## src/rtl/sr_drive_ctrl.sv

```systemverilog
// Pulse driver for an external SR latch: timed S/R pulse, dead time, feedback check.
// Optional macro SR_SKIP_REDUNDANT_EN skips the pulse when the latch already holds the requested value.
module sr_drive_ctrl #(
   parameter int unsigned PULSE_W = 4,
   parameter int unsigned GAP_W   = 2
) (
   input  logic clk,
   input  logic reset,
   input  logic cmd_valid,
   input  logic cmd_op,
   output logic cmd_ready,
   output logic S,
   output logic R,
   input  logic q_fb,
   input  logic qbar_fb,
   output logic shadow_q,
   output logic busy,
   output logic err,
   input  logic err_clr
);

   typedef enum logic [1:0] {IDLE, DRIVE, GAP, CHECK} state_t;

   localparam logic [7:0] PULSE_LD = 8'(PULSE_W - 1);
   localparam logic [7:0] GAP_LD   = 8'(GAP_W - 1);

   state_t     state, state_nxt;
   logic [7:0] cnt, cnt_nxt;
   logic       op, op_nxt;
   logic       s_nxt, r_nxt, shadow_nxt, err_nxt;
   logic       skip;

`ifdef SR_SKIP_REDUNDANT_EN
   assign skip = (cmd_op == shadow_q) && !err;
`else
   assign skip = 1'b0;
`endif

   assign cmd_ready = (state == IDLE);
   assign busy      = (state != IDLE);

   always_ff @(posedge clk) begin
      if (reset) begin
         state    <= IDLE;
         cnt      <= 8'd0;
         op       <= 1'b0;
         S        <= 1'b0;
         R        <= 1'b0;
         shadow_q <= 1'b0;
         err      <= 1'b0;
      end else begin
         state    <= state_nxt;
         cnt      <= cnt_nxt;
         op       <= op_nxt;
         S        <= s_nxt;
         R        <= r_nxt;
         shadow_q <= shadow_nxt;
         err      <= err_nxt;
      end
   end

   // S/R are derived from a single op bit, so they can never both be high.
   always_comb begin
      state_nxt  = state;
      cnt_nxt    = cnt;
      op_nxt     = op;
      s_nxt      = 1'b0;
      r_nxt      = 1'b0;
      shadow_nxt = shadow_q;
      err_nxt    = err_clr ? 1'b0 : err;
      case (state)
         IDLE: begin
            if (cmd_valid) begin
               op_nxt = cmd_op;
               if (skip) begin
                  state_nxt = CHECK;
                  cnt_nxt   = 8'd0;
               end else begin
                  state_nxt = DRIVE;
                  cnt_nxt   = PULSE_LD;
                  s_nxt     = cmd_op;
                  r_nxt     = !cmd_op;
               end
            end
         end
         DRIVE: begin
            if (cnt == 8'd0) begin
               state_nxt = GAP;
               cnt_nxt   = GAP_LD;
            end else begin
               cnt_nxt = cnt - 8'd1;
               s_nxt   = op;
               r_nxt   = !op;
            end
         end
         GAP: begin
            if (cnt == 8'd0) state_nxt = CHECK;
            else             cnt_nxt   = cnt - 8'd1;
         end
         CHECK: begin
            shadow_nxt = op;
            // Detection overrides a simultaneous clear.
            if ((q_fb != op) || (q_fb == qbar_fb)) err_nxt = 1'b1;
            state_nxt = IDLE;
         end
         default: state_nxt = IDLE;
      endcase
   end

endmodule
```

## config.mk

```make
export PLATFORM = ihp-sg13g2
export DESIGN_NAME = sr_drive_ctrl
export DESIGN_NICKNAME = d
export VERILOG_FILES = /design/src/rtl/sr_drive_ctrl.sv
export SDC_FILE = /design/constraint.sdc
export NUM_CORES = 1
export LEC_CHECK = 0
export CAP_MARGIN = 20
export CORE_AREA = 22 22 85 88
export CTS_BUF_LIST = sg13g2_buf_4 sg13g2_buf_8
export DETAILED_ROUTE_END_ITERATION = 8
export DIE_AREA = 0 0 107 110
export DONT_BUFFER_PORTS = 1
export HOLD_SLACK_MARGIN = 0.03
export PLACE_DENSITY_LB_ADDON = 0.05
export SLEW_MARGIN = 20
export SYNTH_ARGS = -nofsm -noshare
export SYNTH_HDL_FRONTEND = slang
export SYNTH_SLANG_ARGS = --single-unit
```

## constraint.sdc

```tcl
create_clock -name clk -period 2.7 [get_ports clk]
set_input_delay 0.675 -clock clk [delete_from_list [all_inputs] [get_ports clk]]
set_output_delay 0.675 -clock clk [all_outputs]
set_load 0.02 [all_outputs]
```

==> results of run 1 <==
==> power breakdown <==
group | internal [mW] | switching, mW | total (mW)
Clock | 0.0688 | 0.0511 | 0.120
Sequential | 0.323 | 0.0149 | 0.338
Combinational | 0.0436 | 0.0749 | 0.119
Total | 0.435 | 0.141 | 0.576
==> per-layer routing <==
layer	wire [µm]	share of wire [%]
Metal3	1242	45
Metal5	0	0
Metal2	1460	53
Metal4	64	2.3
==> state kept, by name, indices dropped and copies added (netlist names) <==
name and count:
state 2, R 1, shadow_q 1, op 1, err 1, S 1
cnt 8
==> cells in the mapped netlist, types with 4 or more instances <==
cell type  count  share of area [%]
dfrbpq_1      15                 44
a21oi_1       12                6.6
nor2_1        10                4.4
o21ai_1        8                4.4
inv_1          6                2.0
nand2_1        6                2.6
nor3_1         6                3.3
nand3_1        5                2.7
nor2b_1        4                2.2
or2_1          4                2.2
==> cell families (layout without fill, tap and decap cells) <==
family          count (synthesis)  in the layout  synth area share [%]
buf+inv                        11             16                 5.246
flops                          15             15                 44.26
other cells                     1             15                0.4372
mux                             3              3                 3.279
simple gates                   50             50                 29.40
xor+xnor                        1              1                0.8744
compound gates                 27             27                 16.50
==> layout make-up <==
class                           count  share of cell area, %
Inverter                            6                  1.800
Multi-Input combinational cell     81                  45.80
Sequential cell                    15                  40.50
Timing Repair Buffer                4                  1.600
Tie cell                           15                  6.000
Clock buffer                        5                  4.000
Clock inverter                      1                 0.3000
==> critical path, stage by stage, from the launching register on <==
cell	delay [ps]
dfrbpq_1	200
nor2_1	290
inv_1	200
==> per-stage QoR <==
step / instances / area (µm²) / hold slack, ps
5_1_grt: 127 / 1814 / 345.7
3_3_place_gp: 121 / 1736 / 315.1
6_report: 127 / 1814 / 325.5
2_1_floorplan: 122 / 1762 / 285.6
4_1_cts: 127 / 1814 / 323.4
3_5_place_dp: 121 / 1736 / 311.4
==> worst min-delay path by stage <==
stage / end / from / slack [ps] / depth (start not counted)
after floorplan: cnt[7]$_SDFFE_PP0P_ / cnt[7]$_SDFFE_PP0P_ / 290 / 2
after global placement: cnt[7]$_SDFFE_PP0P_ / cnt[7]$_SDFFE_PP0P_ / 320 / 2
after detailed placement: cnt[7]$_SDFFE_PP0P_ / cnt[7]$_SDFFE_PP0P_ / 310 / 2
after CTS: cnt[7]$_SDFFE_PP0P_ / cnt[7]$_SDFFE_PP0P_ / 320 / 2
after global routing: cnt[7]$_SDFFE_PP0P_ / cnt[7]$_SDFFE_PP0P_ / 350 / 2
final: cnt[7]$_SDFFE_PP0P_ / cnt[7]$_SDFFE_PP0P_ / 330 / 2
==> results by group, run 1 <==
GRT
  • Busiest grt layer: Metal2
  • Global-route wire length before repair: 4.629 mm
  • Antenna violations before repair: 0
  • Metal3 Use GR: 5.987%
  • Metal2 Track Usage GR: 9.477%
  • GRT Residual Overflow: 0
  • Vias in the first global route: 819
  • Grt Metal4 use: 0%
  • Largest net degree at the start of global routing: 16
  • Gr usage total: 3.774%

Clocking
  • TritonCTS Buffers: 5
  • Post-CTS setup buffer count: 0
  • Clock tree buffer depth: 2
  • Worst-path clk slew: 30 ps
  • TritonCTS Sinks: 15
  • Post-cts sizing count: 0
  • Post-CTS Hold Fix Bufs: 0
  • CTS tree: built
  • H-tree depth: 2
  • Clock root cell: buf_4
  • Worst skew pair latency: 180 ps

Placed design
  • IO Port Bufs: 0
  • Post-detail-place hpwl: 2.169 mm
  • Gpl congestion: 0.4531
  • Dpl ws: 1321 ps

Finish
  • Most frequent cells in the layout: 15 x dfrbpq_1, 15 x tiehi, 12 x a21oi_1
  • Final Util: 44.90%
  • Final nets: 135
  • Share of cells above drive strength 1: 7.874%
  • Ant diodes: 0
  • Multi-input combinational cell area: 831.0 µm²
  • Fillers: 244
  • Synthesis-to-finish area growth: 9.290%
  • Seq. cell area: 734.8 µm²

Setup path
  • FF-to-FF End: cnt[5]$_SDFFE_PP0P_
  • Crit path from: state[0]$_SDFFE_PP0P_
  • Crit end category: output port
  • Flop2flop setup slack: 1470 ps
  • Crit path kind: reg -> out
  • Worst Path Required: 2030 ps
  • CP endpoint: busy
  • Worst Path Arrival: 880 ps
  • R2R depth: 5
  • Worst Setup Start Kind: flip-flop
  • RR Startpoint: cnt[0]$_SDFFE_PP0P_
  • Worst Path Max Fanout: 5

Synth
  • Distinct cells, synth: 27
  • Syn. warnings: 1
  • #FFs+latches synth: 15
  • Mapped Area: 1660 µm²
  • Syn avg cell area: 15.37 µm²
  • Register area share after synthesis: 44.26%
  • Cells after Synth: 108
  • Ys flop type: dfrbpq_1

STA
  • Max-slew violations: 0
  • Crit share post-route: 57.50%
  • Fin. Hold Viols: 0
  • Final WS setup: 1147 ps
  • Setup TNS: 0 ps
  • Actual slew at the worst max-slew pin: 354.8 ps
  • RSZ-0062 raised after global routing: false
  • Clk_skew: 2.989 ps
  • Tmin final: 1553 ps
  • Max-fanout violation count: 0
  • Max Freq: 0.6441 GHz
  • Max-slew headroom: 85.85%
  • Final setup vio count: 0

Floorplan
  • Starting Density: 41.09%
  • Ports: 13
  • Die height: 110 µm
  • Die Footprint: 11770 µm²
  • Die Wd: 107 µm
  • # Taps: 0
  • Row count: 17
  • Core ar.: 4041 µm²

Pwr
  • Pleak: 146.7 nW
  • Pwr Density: 317.7 nW/µm²
  • Total power: 576.5 µW
  • Worst IR drop on VDD: 0.001876 V

Drt
  • DRT iter0 DRCs: 38
  • Drt first pass iters: 4
  • DR WL/cell: 21.79 µm
  • Via count: 772
  • Avg Vias per Cell: 6.079
  • DRC Markers: 0
  • Post-DRT Antenna Nets: 0
  • Final wirelength: 2.767 mm

Min path
  • Hold Path Class: reg -> reg

Outcome
  • Status: finished, final reports clean

Job
  • Max-Cap Viols: 0
Note: power is estimated with default switching activity, not from simulation.
==> run 2: changes to the inputs <==
clock period = 1.55 ns   (was 2.7 ns; I/O delays follow)
==> results by group, run 2 (synthesized netlist as in run 1, its figures left out) <==
STA
  • RSZ-0062 raised after global routing: false
  • Max Freq: 0.8351 GHz
  • Tmin final: 1197 ps
  • Fin. Hold Viols: 0
  • Crit share post-route: 77.26%
  • Max-fanout violation count: 0
  • Max-slew violations: 0
  • Final setup vio count: 0
  • Max-slew headroom: 90.06%
  • Final WS setup: 352.5 ps
  • Actual slew at the worst max-slew pin: 249.2 ps
  • Setup TNS: 0 ps
  • Clk_skew: 2.066 ps

Min path
  • Hold Path Class: in -> reg
  • Hold EP: op$_SDFFE_PP0P_
  • Hold Path Stages: 1
  • Beginning of the worst hold path: reset

GRT
  • Global-route wire length before repair: 4.492 mm
  • GRT Residual Overflow: 0
  • Gr usage total: 3.702%
  • Vias in the first global route: 760
  • Antenna violations before repair: 0
  • Largest net degree at the start of global routing: 16

Finish
  • Share of cells above drive strength 1: 7.813%
  • Final nets: 136
  • Regs by FF count: cnt (8), state (2)
  • Post-route cell area: 1822 µm²
  • Largest register FFs: 8
  • Multi-input combinational cell area: 831.0 µm²
  • Synthesis-to-finish area growth: 9.727%
  • Ant diodes: 0
  • Fillers: 267
  • Top reg by flops: cnt
  • Most frequent cells in the layout: 15 x dfrbpq_1, 15 x tiehi, 12 x a21oi_1
  • Post-Layout Cell Count: 128
  • Seq. cell area: 734.8 µm²

Setup path
  • Largest delay contributor family on the critical path: flip-flops
  • Critical path buffer and inverter count: 1
  • Worst Path Arrival: 810 ps
  • Crit end category: output port
  • FF-to-FF End: cnt[5]$_SDFFE_PP0P_
  • Worst Path Max Fanout: 6
  • Instance count on the critical path: 2
  • Worst path cell trace: nor2_1, buf_1
  • Worst Setup Start Kind: flip-flop
  • Flop2flop setup slack: 370 ps
  • RR Startpoint: cnt[0]$_SDFFE_PP0P_
  • Critical path's slowest cell: dfrbpq_1
  • R2R depth: 5
  • Worst Path Required: 1160 ps
  • CP max stage delay: 240 ps
  • Crit path kind: reg -> out

Drt
  • Metal3 routed WL: 1.263 mm
  • DRC Markers: 0
  • Via count: 771
  • DR WL/cell: 21.89 µm
  • Post-DRT Antenna Nets: 0
  • Final wirelength: 2.802 mm
  • DRT iter0 DRCs: 60
  • Drt first pass iters: 4
  • Metal2 WL: 1.478 mm
  • Metal4 wire len: 60 µm
  • Avg Vias per Cell: 6.023

Placed design
  • Dpl cells: 122
  • Post-detail-place hpwl: 2.156 mm
  • Gpl congestion: 0.4531
  • IO Port Bufs: 0
  • Dpl ws: 398.1 ps
  • DP Area: 1744 µm²

Clocking
  • Post-CTS setup buffer count: 0
  • Clock root cell: buf_4
  • Worst skew pair latency: 180 ps
  • TritonCTS Buffers: 5
  • Post-CTS Hold Fix Bufs: 0
  • Clock tree buffer depth: 2
  • CTS tree: built
  • Worst-path clk slew: 30 ps
  • H-tree depth: 2
  • Post-cts sizing count: 0
  • TritonCTS Sinks: 15

Pwr
  • P_sw: 247.1 µW
  • Internal power: 760.8 µW
  • Net Sw Frac: 24.51%
  • Pwr Density: 553.3 nW/µm²
  • Power share of the clock group: 20.7%
  • Logic pwr share: 20.6%
  • Worst IR drop on VDD: 0.002515 V
  • Reg power frac: 58.7%
  • Pleak: 140.1 nW

Floorplan
  • Die Wd: 107 µm
  • Die Footprint: 11770 µm²
  • Row count: 17
  • Ports: 13
  • # Taps: 0
  • Core ar.: 4041 µm²
  • Starting Density: 41.09%
  • Die height: 110 µm

Outcome
  • Status: finished, final reports clean

Job
  • Max-Cap Viols: 0
## run 2: cell types whose count changed in the layout (fill, tap and decap cells not counted), sizes merged
cell	previous run	this run
buf	9	10
## run 2: layout make-up
type / instances / share of cell area (%)
clock buffer: 5 / 3.984
clock inverter: 1 / 0.2988
inverter: 6 / 1.793
multi-input combinational: 81 / 45.62
sequential: 15 / 40.34
tie: 15 / 5.976
timing repair buffer: 5 / 1.992
## run 2: how the worst max path moves through the flow
| stage | startpoint | end | slack [ps] |
|---|---|---|---|
| 6_report | state[1]$_SDFFE_PP0P_ | cmd_ready | 350 |
| 4_1_cts | state[1]$_SDFFE_PP0P_ | cmd_ready | 340 |
| 3_3_place_gp | cnt[0]$_SDFFE_PP0P_ | cnt[5]$_SDFFE_PP0P_ | 450 |
| 2_1_floorplan | state[0]$_SDFFE_PP0P_ | busy | 490 |
| 5_1_grt | cnt[0]$_SDFFE_PP0P_ | cnt[6]$_SDFFE_PP0P_ | 270 |
| 3_5_place_dp | cnt[0]$_SDFFE_PP0P_ | state[0]$_SDFFE_PP0P_ | 400 |
## run 2: per-stage QoR
step	utilization [%]	hold WS, ps	power, mW
after floorplan	-	285.6	0.7598
after global placement	43.15	305.7	0.8024
after detailed placement	43.15	307.8	0.8032
after CTS	45.08	257.5	1.017
after global routing	45.08	246.6	1.061
final	45.08	256.0	1.008
## run 2: layer usage
layer   global-route usage, %  share of wire, %  vias up
Metal4                      0               2.1        0
Metal5                      0                 0        -
Metal3                  6.306                45       14
Metal2                  8.742                53      339
Metal1                      -                 -      418
## run 2: power by group through the flow
stage               Combinational, mW  Clock [mW]  Sequential (mW)
floorplan                       0.175           0            0.584
global placement                0.206           0            0.596
detailed placement              0.206           0            0.597
CTS                             0.207       0.218            0.592
global route                    0.232       0.235            0.594
finish                          0.207       0.209            0.592
==> run 3: changes to the inputs <==
clock period = 1 ns   (was 1.55 ns; I/O delays follow)
==> results by group, run 3 (synthesized netlist as in run 1, its figures left out) <==
Clocking
  • Clock tree buffer depth: 2
  • Post-CTS Hold Fix Bufs: 0
  • TritonCTS Sinks: 15
  • TritonCTS Buffers: 5
  • Worst skew pair latency: 190 ps
  • Worst-path clk slew: 40 ps
  • CTS tree: built
  • H-tree depth: 2
  • Clock root cell: buf_4

Placed design
  • DP Area: 1878 µm²
  • Gpl congestion: 0.4531
  • Post-detail-place hpwl: 2.432 mm
  • IO Port Bufs: 0
  • Dpl cells: 139

Setup path
  • Worst Setup Start Kind: flip-flop
  • Worst Path Arrival: 1090 ps
  • Worst Path Required: 1060 ps
  • Critical path buffer and inverter count: 1
  • Largest delay contributor family on the critical path: simple AND/OR/NAND/NOR gates
  • R2R depth: 6
  • Crit end category: flip-flop
  • Worst Path Max Fanout: 4
  • CP max stage delay: 190 ps
  • RR Startpoint: cnt[4]$_SDFFE_PP0P_
  • Crit path kind: reg -> reg
  • FF-to-FF End: cnt[5]$_SDFFE_PP0P_
  • Flop2flop setup slack: -30 ps
  • Critical path's slowest cell: dfrbpq_1
  • Worst path cell trace: nor4_2, nand3b_1, buf_1, a21oi_2, a221oi_1, nor3_2

Outcome
  • Status: complete, but fails checks
  • Failing checks: negative setup slack

Finish
  • Most common cell after layout, fill and taps aside: buf_1
  • Largest register FFs: 8
  • Post-route cell area: 2021 µm²
  • Most frequent cells in the layout: 22 x buf_1, 15 x tiehi, 13 x dfrbpq_1
  • Top reg by flops: cnt
  • Post-Layout Cell Count: 152
  • Synthesis-to-finish area growth: 21.75%
  • Ant diodes: 0
  • Share of cells above drive strength 1: 13.16%
  • Regs by FF count: cnt (8), state (2)
  • Final nets: 160

Pwr
  • Power share of the clock group: 19.6%
  • Pleak: 131.1 nW
  • Logic pwr share: 26.5%
  • Reg power frac: 53.9%
  • P_sw: 421.2 µW
  • Internal power: 1.258 mW
  • Pwr Density: 830.9 nW/µm²
  • Net Sw Frac: 25.08%
  • Worst IR drop on VDD: 0.007306 V

STA
  • Tmin final: 1033 ps
  • Final WS setup: -32.57 ps
  • Min Hold Slack: 115.7 ps
  • Max-slew headroom: 93.87%
  • Fin. Hold Viols: 0
  • Max-fanout violation count: 0
  • Max Freq: 0.9685 GHz
  • Max-slew violations: 0
  • Crit share post-route: 103.3%
  • Clk_skew: 3.050 ps
  • Actual slew at the worst max-slew pin: 153.7 ps
  • RSZ-0062 raised after global routing: true
  • Final setup vio count: 4

GRT
  • Antenna violations before repair: 0
  • Vias in the first global route: 875
  • Largest net degree at the start of global routing: 16
  • Global-route wire length before repair: 5.090 mm
  • GRT Residual Overflow: 0
  • Gr usage total: 4.061%

Floorplan
  • Die Wd: 107 µm
  • Ports: 13
  • # Taps: 0
  • Die Footprint: 11770 µm²
  • Core ar.: 4041 µm²
  • Die height: 110 µm
  • Starting Density: 41.09%
  • Row count: 17

Drt
  • Final wirelength: 3.082 mm
  • Avg Vias per Cell: 5.572
  • Via count: 847
  • Drt first pass iters: 3
  • DR WL/cell: 20.28 µm
  • DRT iter0 DRCs: 79
  • Post-DRT Antenna Nets: 0
  • DRC Markers: 0

Min path
  • Hold Path Class: in -> reg
  • Hold Path Stages: 1
  • Hold EP: cnt[6]$_SDFFE_PP0P_
  • Beginning of the worst hold path: reset

Job
  • Max-Cap Viols: 0
==> run 3: cell types whose count changed in the layout (fill, tap and decap cells not counted) <==
cell and delta:
buf_1 +17, buf_2 +6, dfrbpq_1 -2, dfrbpq_2 +2, buf_4 +1, nor2_1 -1
nor2_2 +1
==> run 3: per-layer routing <==
metal	share of wire, %	up-vias	routed length [µm]	track usage (%)
Metal1	-	466	-	-
Metal2	55	370	1686	9.845
Metal3	43	11	1313	6.720
Metal4	2.7	0	82	0
Metal5	0	-	0	0
==> run 3: repair_timing <==
action	CTS	global route
hold endpoints to repair	0	0
setup endpoints to repair	3	12
setup buffers	1	7
pin swaps	2	4
resized for setup	1	6
==> run 3: area by class of cell <==
cell class	instances	area [µm²]
fill	256	2019
multi-input combinational	81	834.6
timing repair buffer	29	228.6
clock inverter	1	5.443
sequential	15	738.5
clock buffer	5	72.58
inverter	6	32.66
tie	15	108.9
==> run 3: how the worst max path moves through the flow <==
stage / to / from / cells after the start / slack (ps)
CTS: cmd_ready / state[1]$_SDFFE_PP0P_ / 3 / 3
global placement: cnt[5]$_SDFFE_PP0P_ / cnt[7]$_SDFFE_PP0P_ / 5 / 10
finish: cnt[5]$_SDFFE_PP0P_ / cnt[4]$_SDFFE_PP0P_ / 6 / -30
floorplan: cnt[5]$_SDFFE_PP0P_ / cnt[1]$_SDFFE_PP0P_ / 5 / 2
detailed placement: cnt[5]$_SDFFE_PP0P_ / cnt[7]$_SDFFE_PP0P_ / 5 / 3
global route: cnt[5]$_SDFFE_PP0P_ / cnt[7]$_SDFFE_PP0P_ / 6 / -90
==> run 3: power groups by stage <==
| stage | Clock [mW] | Sequential, mW | Combinational (mW) |
|---|---|---|---|
| after floorplan | 0 | 0.906 | 0.271 |
| after global placement | 0 | 0.912 | 0.395 |
| after detailed placement | 0 | 0.914 | 0.396 |
| after CTS | 0.337 | 0.906 | 0.405 |
| after global routing | 0.363 | 0.909 | 0.497 |
| final | 0.329 | 0.905 | 0.446 |
==> run 3: worst reg2reg max path: stages (launching register included) <==
cell	delay, ps
dfrbpq_1	190
nor4_2	160
nand3b_1	160
buf_1	110
a21oi_2	120
a221oi_1	70
nor3_2	100
==> run 3: per-stage QoR <==
stage / TNS (ps) / util, % / setup WS [ps] / power (mW)
6_report: -50.10 / 50.02 / -32.57 / 1.680
5_1_grt: -333.4 / 50.02 / -89.57 / 1.770
3_3_place_gp: 0 / 46.48 / 9.818 / 1.307
3_5_place_dp: 0 / 46.48 / 3.125 / 1.310
4_1_cts: 0 / 48.68 / 2.684 / 1.647
2_1_floorplan: 0 / - / 1.574 / 1.177
